<file path="src/rtl/fulladd_r.sv">
// Ripple-carry adder built from half-adder pairs, with optional output registers.
// Produces the sum, the carry-out and the two's-complement overflow flag.
module fulladd_r #(
    parameter int WIDTH   = 4,
    parameter bit REG_OUT = 1'b1
) (
    input  logic [WIDTH-1:0] i0,
    input  logic [WIDTH-1:0] i1,
    input  logic             cin,
    output logic [WIDTH-1:0] o,
    output logic             cout,
    input  logic             clk,
    input  logic             reset,
    output logic             ovf
);

    logic [WIDTH:0]   carry;
    logic [WIDTH-1:0] sum_next;
    logic             cout_next;
    logic             ovf_next;

    // Each cell: first half adder on the operands, second on its sum and the carry-in.
    always_comb begin : ripple
        logic ha1_s;
        logic ha1_c;
        logic ha2_s;
        logic ha2_c;
        carry    = '0;
        sum_next = '0;
        ha1_s    = 1'b0;
        ha1_c    = 1'b0;
        ha2_s    = 1'b0;
        ha2_c    = 1'b0;
        carry[0] = cin;
        for (int k = 0; k < WIDTH; k++) begin
            ha1_s        = i0[k] ^ i1[k];
            ha1_c        = i0[k] & i1[k];
            ha2_s        = ha1_s ^ carry[k];
            ha2_c        = ha1_s & carry[k];
            sum_next[k]  = ha2_s;
            carry[k+1]   = ha1_c | ha2_c;
        end
        cout_next = carry[WIDTH];
        ovf_next  = carry[WIDTH] ^ carry[WIDTH-1];
    end

    generate
        if (REG_OUT) begin : g_reg
            always_ff @(posedge clk or posedge reset) begin
                if (reset) begin
                    o    <= '0;
                    cout <= 1'b0;
                    ovf  <= 1'b0;
                end else begin
                    o    <= sum_next;
                    cout <= cout_next;
                    ovf  <= ovf_next;
                end
            end
        end else begin : g_comb
            assign o    = sum_next;
            assign cout = cout_next;
            assign ovf  = ovf_next;
        end
    endgenerate

endmodule

</file>
<file path="config.mk">
export PLATFORM = asap7
export DESIGN_NAME = fulladd_r
export DESIGN_NICKNAME = d
export VERILOG_FILES = /design/src/rtl/fulladd_r.sv
export SDC_FILE = /design/constraint.sdc
export NUM_CORES = 1
export LEC_CHECK = 0
export BUFFER_PORTS_ARGS = -buffer_cell BUFx2_ASAP7_75t_R
export CORE_AREA = 1.5 1.5 5.6 5.8
export CORNER = WC
export CTS_CLUSTER_DIAMETER = 50
export DETAILED_ROUTE_END_ITERATION = 8
export DIE_AREA = 0 0 7.1 7.3
export PLACE_DENSITY = 0.6
export SLEW_MARGIN = 5
export SYNTH_ARGS = -nofsm -noshare
export SYNTH_HDL_FRONTEND = slang
export SYNTH_SLANG_ARGS = --single-unit
</file>
<file path="constraint.sdc">
# times in ps, capacitances in fF
create_clock -name clk -period 287 [get_ports clk]
set_input_delay 28.7 -clock clk [delete_from_list [all_inputs] [get_ports clk]]
set_output_delay 28.7 -clock clk [all_outputs]
set_load 2 [all_outputs]
</file>
==> results of run 1 <==
## stage by stage
stage / total power, W / utilization (%) / cell area [sq um]
floorplan: 0.0000299 / - / 4.37
global placement: 0.0000361 / 39.1 / 6.42
detailed placement: 0.0000362 / 39.1 / 6.42
CTS: 0.0000508 / 40.9 / 6.71
global route: 0.0000540 / 42.8 / 7.01
finish: 0.0000512 / 42.8 / 7.01
## synth_stat cells, drive strengths merged
library cell,n
INV,15
OR3,2
FA,4
TIEHI,1
DFFASRHQN,6
NAND2,1
## worst min-delay path, stage by stage
cell,delay [ps]
BUFx6f,20
FAx1,23
INVx1,13
## repair_timing
item                                    in CTS  in global routing
endpoints found under the setup margin       0                  2
hold buffers                                 1                  0
gates resized for setup                      0                  9
hold endpoints to repair                     6                  0
## routing by layer
metal | vias up | wire length [um] | global-route usage, %
M1 | 109 | - | -
M2 | 125 | 20 | 2.77
M3 | 22 | 27 | 3.03
M4 | 12 | 6 | 0.811
M5 | 0 | 12 | 3.14
M6 | 0 | 0 | 0
M7 | - | 0 | 0
## flip-flops by register name, indices dropped and copies added, names as in the netlist
signal	flops
ovf	1
o	4
cout	1
## layout make-up
class	count	area share [%]
tap	30	12.5
multi-input combinational	7	16.2
clock buffer	3	3.12
sequential	6	32.4
timing repair buffer	17	22.0
inverter	15	9.98
tie	6	3.74
## report_power, final
| part | internal, W | leakage [nW] | switching, W |
|---|---|---|---|
| combinational | 0.00000781 | 37.5 | 0.00000804 |
| clock | 0.00000822 | 2.83 | 0.00000617 |
| sequential | 0.0000202 | 14.7 | 0.000000755 |
## how the worst max path moves through the flow
stage / from / to / slack (ps) / depth (start not counted)
2_1_floorplan: i1[0] / o[3] / -9 / 6
3_3_place_gp: i1[0] / o[3] / -50 / 7
3_5_place_dp: i1[0] / o[3] / -53 / 7
4_1_cts: i1[0] / o[3] / 3 / 7
5_1_grt: cin / o[3] / -14 / 7
6_report: cin / o[3] / 5 / 7
## cells by family (layout without fill, tap and decap cells)
kind of cell               Yosys count  after routing  synth area share, %
adders and majority gates            4              4                 19.6
buffers and inverters               15             35                 16.8
DFF                                  6              6                 54.7
other                                1              6                 1.05
and+or+nand+nor                      3              3                 7.72
==> qor.yml, run 1 <==
cts:
  cts_buffer_depth: 2
  clkSinkCount: 6
  cts_setup_buffers: 0
  path_clk_slew_ps: 18
  cts-root-buf: "BUFx2"
  cts_tree: "built"
  numCtsBuffers: 3
  htreeDepth: 1
floorplan:
  die_x_um: 7.10
  die_h_um: 7.30
  placementRows: 15
  dieArea_sq_um: 51.8
  io_pins: 17
  start_util_pct: 25.3
  core-area_sq_um: 16.4
place:
  dp_cells: 80
  place_ws_ps: -53.1
  numPortBuffers: 16
  hpwl_um: 63.2
  place_congestion: 0.463
route:
  postRouteAntennaNets: 0
  num_vias: 268
  drt-total-wl_um: 66
  vias_per_cell: 3.19
  first_iter_violations: 12
  wl_per_cell_um: 0.786
  drcViolationCount: 0
  drt_pass1_iterations: 2
finish:
  drive_gt1_share_pct: 44.4
  final_cell_mix: "BUFx2, INVx1, DFFASRHQNx1, TIEHIx1, FAx1"
  antennaDiodeCount: 0
  finalNonFillerCells: 84
  fill_cells: 101
  area_growth_pct: 68.8
  finalNetCount: 71
  final_common_cell: "BUFx2"
  multi_input_area_sq_um: 1.14
  regArea_sq_um: 2.27
synth:
  synth_cell_type_count: 7
  synth_top_area_share_pct: 54.7
  synth_area_sq_um: 4.16
  yosys_warnings: 1
  synth_area_leaders: "DFFASRHQNx1, FAx1, INVx1"
  syn_inst: 29
  yosysSeqAreaShare_pct: 54.7
  synth_top_area_cell: "DFFASRHQNx1"
  ys_ff_latch: 6
  synth_area_per_cell_sq_um: 0.143
worst_setup_path:
  worstPathMaxFanout: 2
  crit_family: "adder cells"
  start_kind: "input port"
  cp_slowest_stage_delay_ps: 58
  worst_ep_required_time_ps: 298
  cpMostUsedCell: "FAx1"
  cp_cell_sequence: "BUFx12f > FAx1 > INVx1 > FAx1 > FAx1 > INVx2 > FAx1"
  arrival_ps: 293
  slowest_stage: "FAx1"
  endpoint_kind: "register"
  critPathKind: "input port to register"
  path_buf_inv: 3
power:
  p_leak_nw: 55.0
  vdd_drop_max_mv: 1.37
  power_density_mw_per_mm2: 7310
timing:
  tightest_slew_ps: 81.9
  fmax_mhz: 3550
  fin_ws_ps: 4.92
  rsz0062_at_grt: "true"
  finalHoldViolCount: 0
  setup_viol: 0
  slew_headroom_pct: 74.4
  whs_ps: 12.2
  period_minus_slack_ps: 282
  finalCritPeriodShare_pct: 98.3
  fin_tns_setup_ps: 0
  slew_viol_final: 0
grt:
  gr-usage-all-layers_pct: 1.90
  grt_max_degree: 7
  grt_overflow_total: 0
  grt_pass1_wl_um: 114
  first_global_vias: 300
hold_path:
  hold_path_end: "o[0]"
  min-delay-start: "i0[0]"
  holdPathStages: 3
  hp-class: "input port to register"
job:
  cap_viol_max_count: 0
status:
  outcome: "finished, final reports clean"
(Power assumes the default switching activity.)
==> run 2: changes to the inputs <==
--- a/config.mk
+++ b/config.mk
@@ -6,12 +6,13 @@
 export NUM_CORES = 1
 export LEC_CHECK = 0
 export BUFFER_PORTS_ARGS = -buffer_cell BUFx2_ASAP7_75t_R
-export CORE_AREA = 1.5 1.5 5.6 5.8
+export CORE_MARGIN = 1.5
+export CORE_UTILIZATION = 25
 export CORNER = WC
 export CTS_CLUSTER_DIAMETER = 50
 export DETAILED_ROUTE_END_ITERATION = 8
-export DIE_AREA = 0 0 7.1 7.3
-export PLACE_DENSITY = 0.6
+export PLACE_DENSITY = 0.49
+export SKIP_LAST_GASP = 1
 export SLEW_MARGIN = 5
 export SYNTH_ARGS = -nofsm -noshare
 export SYNTH_HDL_FRONTEND = slang
==> qor.yml, run 2 (synthesis results as in run 1) <==
place:
  place_area_sq_um: 6.36  # -0.91%
  hpwl_um: 62.6  # -0.95%
  place_congestion: 0.457  # -1.3%
  numPortBuffers: 16  # unchanged
worst_setup_path:
  slowest_stage: "FAx1"
  cp_slowest_stage_delay_ps: 60  # +2 ps
  endpoint_kind: "register"
  arrival_ps: 297  # +4 ps
  crit_start: "i1[0]"
  crit_family: "adder cells"
  crit_cells: 7  # unchanged
  worst_ep_required_time_ps: 298  # about the same
  worstPathMaxFanout: 2  # unchanged
  cp_cell_sequence: "BUFx2 > FAx1 > INVx1 > FAx1 > FAx1 > INVx2 > FAx1"
  critPathKind: "input port to register"
  path_buf_inv: 3  # unchanged
  start_kind: "input port"
  crit_path_end: "o[3]"
  cpMostUsedCell: "FAx1"
route:
  wl_m2_um: 24  # +20%
  drt_pass1_iterations: 1  # -1
  vias_per_cell: 3.20  # +0.15%
  drt-total-wl_um: 66  # unchanged
  wl_per_cell_um: 0.805  # +2.4%
  first_iter_violations: 0  # -12
  num_vias: 262  # -2.2%
  wl_m4_um: 8  # +33%
  postRouteAntennaNets: 0  # unchanged
  drcViolationCount: 0  # unchanged
  routed-wl-m3_um: 19  # -30%
finish:
  antennaDiodeCount: 0  # unchanged
  largestRegisters: "o x4, cout x1, ovf x1"
  largest_register_ffs: 4  # unchanged
  area_growth_pct: 60.0
  final_area_sq_um: 6.65  # -5.2%
  finalNetCount: 71  # unchanged
  drive_gt1_share_pct: 44.4  # unchanged
  final_common_cell: "BUFx2"
  top_register: "o"
  final_cell_mix: "BUFx2, INVx1, DFFASRHQNx1, TIEHIx1, FAx1"
cts:
  cts_buffer_depth: 2  # unchanged
  post_cts_resized: 0  # unchanged
  numCtsBuffers: 3  # unchanged
  path_clk_slew_ps: 17  # about the same
  clkSinkCount: 6  # unchanged
  cts_setup_buffers: 0  # unchanged
  cts_tree: "built"
  htreeDepth: 1  # unchanged
  cts-root-buf: "BUFx2"
grt:
  grt_max_degree: 7  # unchanged
  gr-usage-all-layers_pct: 2.21  # +0.31 points
  first_global_vias: 318  # +6.0%
  grt_overflow_total: 0  # unchanged
  grt_pass1_wl_um: 123  # +7.9%
power:
  pwr-share-seq_pct: 41.8  # +0.9 points
  p_int_w: 0.0000353  # -2.6%
  p_switching_w: 0.0000149  # -0.67%
  p_leak_nw: 47.5  # -14%
  p_total_w: 0.0000502  # -2.1%
  switching_share_pct: 29.6  # +0.41 points
  pwr-share-comb_pct: 29.5  # -1.5 points
  vdd_drop_max_mv: 1.56  # +14%
  power_density_mw_per_mm2: 7550  # +3.3%
  pwr-share-clk_pct: 28.7  # +0.6 points
timing:
  period_minus_slack_ps: 286  # +3.53 ps
  finalCritPeriodShare_pct: 99.5  # +1.2 points
  fmax_mhz: 3500  # -1.2%
  finalHoldViolCount: 0  # unchanged
  setup_viol: 0  # unchanged
  rsz0062_at_grt: "true"
  slew_viol_final: 0  # unchanged
  tightest_slew_ps: 80.8  # -1.08 ps
  whs_ps: 14.2  # +2.07 ps
  slew_headroom_pct: 74.7  # +0.34 points
floorplan:
  dieArea_sq_um: 50.1  # -3.4%
  die_x_um: 7.08  # -0.34%
  core-area_sq_um: 15.3  # -6.7%
  die_h_um: 7.08  # -3.1%
  start_util_pct: 27.1  # +1.8 points
  placementRows: 14  # -1
  io_pins: 17  # unchanged
hold_path:
  hp-class: "input port to register"
status:
  outcome: "finished, final reports clean"
job:
  cap_viol_max_count: 0  # unchanged
## run 2: through the flow
| step | TNS, ps | std cells | setup slack (ps) | utilization (%) |
|---|---|---|---|---|
| 2_1_floorplan | -13.9 | 34 | -8.59 | - |
| 3_3_place_gp | -109 | 78 | -52.6 | 41.5 |
| 3_5_place_dp | -119 | 78 | -55.9 | 41.5 |
| 4_1_cts | 0 | 82 | 0.132 | 43.4 |
| 5_1_grt | -10.7 | 82 | -10.7 | 43.4 |
| 6_report | 0 | 82 | 1.39 | 43.4 |
## run 2: how the worst min path moves through the flow
stage,from,to,slack (ps),cells past startpoint
floorplan,reset,cout,20,1
global placement,reset,ovf,51,2
detailed placement,reset,ovf,50,2
CTS,i0[3],ovf,15,3
global route,i0[3],ovf,12,3
finish,i0[3],ovf,14,3
## run 2: repair_timing
item,in CTS,in global routing
endpoints found under the hold margin,6,0
hold buffers,1,0
endpoints found under the setup margin,0,1
## run 2: area by class of cell
type	count	area [sq um]
sequential	6	2.27
fill	91	8.66
tap	28	0.816
multi-input combinational	7	1.14
tie	6	0.262
inverter	15	0.700
timing repair buffer	17	1.24
clock buffer	3	0.219
## run 2: metal layers
metal / share of wire [%] / up-vias / global-route usage, %
M5: 20 / 0 / 4.07
M3: 29 / 25 / 2.77
M7: 0 / - / 0
M4: 12 / 10 / 1.33
M2: 36 / 118 / 3.32
M1: - / 109 / -
M6: 0 / 0 / 0
## run 2: tightest hold or removal path: stages
cell	delay (ps)
BUFx2	22
OR3x1	26
NAND2x2	12
## run 2: power by group through the flow
stage                     sequential, W  combinational, W  clock (W)
after detailed placement      0.0000213         0.0000149          0
after global routing          0.0000211         0.0000159  0.0000160
after floorplan               0.0000212        0.00000872          0
after global placement        0.0000213         0.0000149          0
final                         0.0000210         0.0000148  0.0000144
after CTS                     0.0000210         0.0000151  0.0000147
==> run 3: changes to the inputs <==
--- a/config.mk
+++ b/config.mk
@@ -6,11 +6,11 @@
 export NUM_CORES = 1
 export LEC_CHECK = 0
 export BUFFER_PORTS_ARGS = -buffer_cell BUFx2_ASAP7_75t_R
-export CORE_MARGIN = 1.5
-export CORE_UTILIZATION = 25
+export CORE_AREA = 1.5 1.5 5.6 5.8
 export CORNER = WC
 export CTS_CLUSTER_DIAMETER = 50
 export DETAILED_ROUTE_END_ITERATION = 8
+export DIE_AREA = 0 0 7.1 7.3
 export PLACE_DENSITY = 0.49
 export SKIP_LAST_GASP = 1
 export SLEW_MARGIN = 5
==> qor.yml, run 3 (synthesis results as in run 1) <==
worst_setup_path:
  worst_ep_required_time_ps: 298  # about the same
  critPathKind: "input port to register"
  worstPathMaxFanout: 2  # unchanged
  endpoint_kind: "register"
  arrival_ps: 295  # about the same
  start_kind: "input port"
hold_path:
  hp-class: "input port to register"
finish:
  final_common_cell: "BUFx2"
  area_growth_pct: 61.8
  utilization_pct: 41.0  # -2.5 points
  drive_gt1_share_pct: 44.4  # unchanged
  largest_register_ffs: 4  # unchanged
  final_cell_mix: "BUFx2, INVx1, DFFASRHQNx1, TIEHIx1, FAx1"
  final_area_sq_um: 6.72  # +1.1%
  multi_input_area_sq_um: 1.14  # unchanged
  fill_cells: 103  # +13%
  largestRegisters: "o x4, cout x1, ovf x1"
  antennaDiodeCount: 0  # unchanged
  regArea_sq_um: 2.27  # unchanged
  top_register: "o"
  finalNetCount: 71  # unchanged
cts:
  cts_buffer_depth: 2  # unchanged
  cts_tree: "built"
  htreeDepth: 1  # unchanged
  numCtsBuffers: 3  # unchanged
  cts_setup_buffers: 0  # unchanged
  cts-root-buf: "BUFx2"
  path_clk_slew_ps: 17  # about the same
  clkSinkCount: 6  # unchanged
place:
  place_area_sq_um: 6.42  # +0.92%
  hpwl_um: 68.8  # +9.9%
  numPortBuffers: 16  # unchanged
  place_congestion: 0.457  # unchanged
timing:
  period_minus_slack_ps: 284  # -1.48 ps
  fmax_mhz: 3520  # +0.52%
  setup_viol: 0  # unchanged
  slew_viol_final: 0  # unchanged
  finalHoldViolCount: 0  # unchanged
  finalCritPeriodShare_pct: 99.0  # -0.52 points
  tightest_slew_ps: 82.5  # +1.72 ps
  rsz0062_at_grt: "true"
  slew_headroom_pct: 74.2  # -0.54 points
grt:
  grt_overflow_total: 0  # unchanged
  grt_pass1_wl_um: 110  # -11%
  gr-usage-all-layers_pct: 1.84  # -0.36 points
  grt_max_degree: 7  # unchanged
  first_global_vias: 298  # -6.3%
power:
  p_total_w: 0.0000500  # -0.45%
  p_leak_nw: 47.9  # +0.99%
  vdd_drop_max_mv: 1.47  # -5.6%
  power_density_mw_per_mm2: 7430  # -1.5%
floorplan:
  core-area_sq_um: 16.4  # +7.1%
  dieArea_sq_um: 51.8  # +3.5%
  die_x_um: 7.10  # +0.34%
  die_h_um: 7.30  # +3.2%
  io_pins: 17  # unchanged
  start_util_pct: 25.3  # -1.8 points
  placementRows: 15  # +1
status:
  outcome: "finished, final reports clean"
route:
  wl_per_cell_um: 0.810  # +0.58%
  postRouteAntennaNets: 0  # unchanged
  drcViolationCount: 0  # unchanged
  vias_per_cell: 3.04  # -5.0%
  drt_pass1_iterations: 2  # +1
  drt-total-wl_um: 68  # +3.0%
  num_vias: 255  # -2.7%
  first_iter_violations: 4  # +4
job:
  cap_viol_max_count: 0  # unchanged
[run 3: cell types whose count changed in the layout (fill, tap and decap cells not counted)]
cell / change
BUFx2: -1
BUFx3: +1
[run 3: worst paths after layout]
| check | depth (start not counted) | startpoint | endpoint | slack (ps) |
|---|---|---|---|---|
| setup / recovery | 7 | i0[0] | o[3] | 3 |
| hold / removal | 3 | i1[0] | o[0] | 19 |
| max in group asynchronous | 3 | reset | o[0] | 247 |
| min in group asynchronous | 3 | reset | o[3] | 19 |
[run 3: metrics by stage]
stage	hold WS [ps]	setup slack, ps	instances	TNS (ps)
after floorplan	19.7	-8.59	34	-13.9
after global placement	50.7	-50.0	80	-113
after detailed placement	50.4	-54.0	80	-122
after CTS	14.9	1.58	84	0
after global routing	18.3	-15.7	84	-15.7
final	18.5	2.87	84	0
[run 3: metal layers]
layer,routed length (um),vias up,track usage [%]
M1,-,109,-
M2,23,117,2.76
M3,29,19,3.09
M4,4,10,0.568
M5,11,0,2.97
M6,0,0,0
M7,0,-,0
[run 3: final cells by class]
class | count | share of cell area (%)
tie | 6 | 3.90
clock buffer | 3 | 3.25
tap | 30 | 13.0
sequential | 6 | 33.8
timing repair buffer | 17 | 18.7
multi-input combinational | 7 | 16.9
inverter | 15 | 10.4
[run 3: report_power, final]
part / internal [W] / switching (W) / leakage [nW]
Combinational: 0.00000693 / 0.00000792 / 30.4
Clock: 0.00000821 / 0.00000592 / 2.83
Sequential: 0.0000202 / 0.000000747 / 14.7
Total: 0.0000353 / 0.0000146 / 47.9
[run 3: critical path, stage by stage]
cell and delay [ps]:
BUFx2 27, FAx1 34, INVx1 27, FAx1 44, FAx1 51, INVx2 26
FAx1 57
[run 3: timing repair]
| action | 4_1_cts | 5_1_grt |
|---|---|---|
| resized for setup | 0 | 1 |
| endpoints found under the hold margin | 6 | 0 |
| endpoints found under the setup margin | 0 | 2 |
| hold buffers | 1 | 0 |
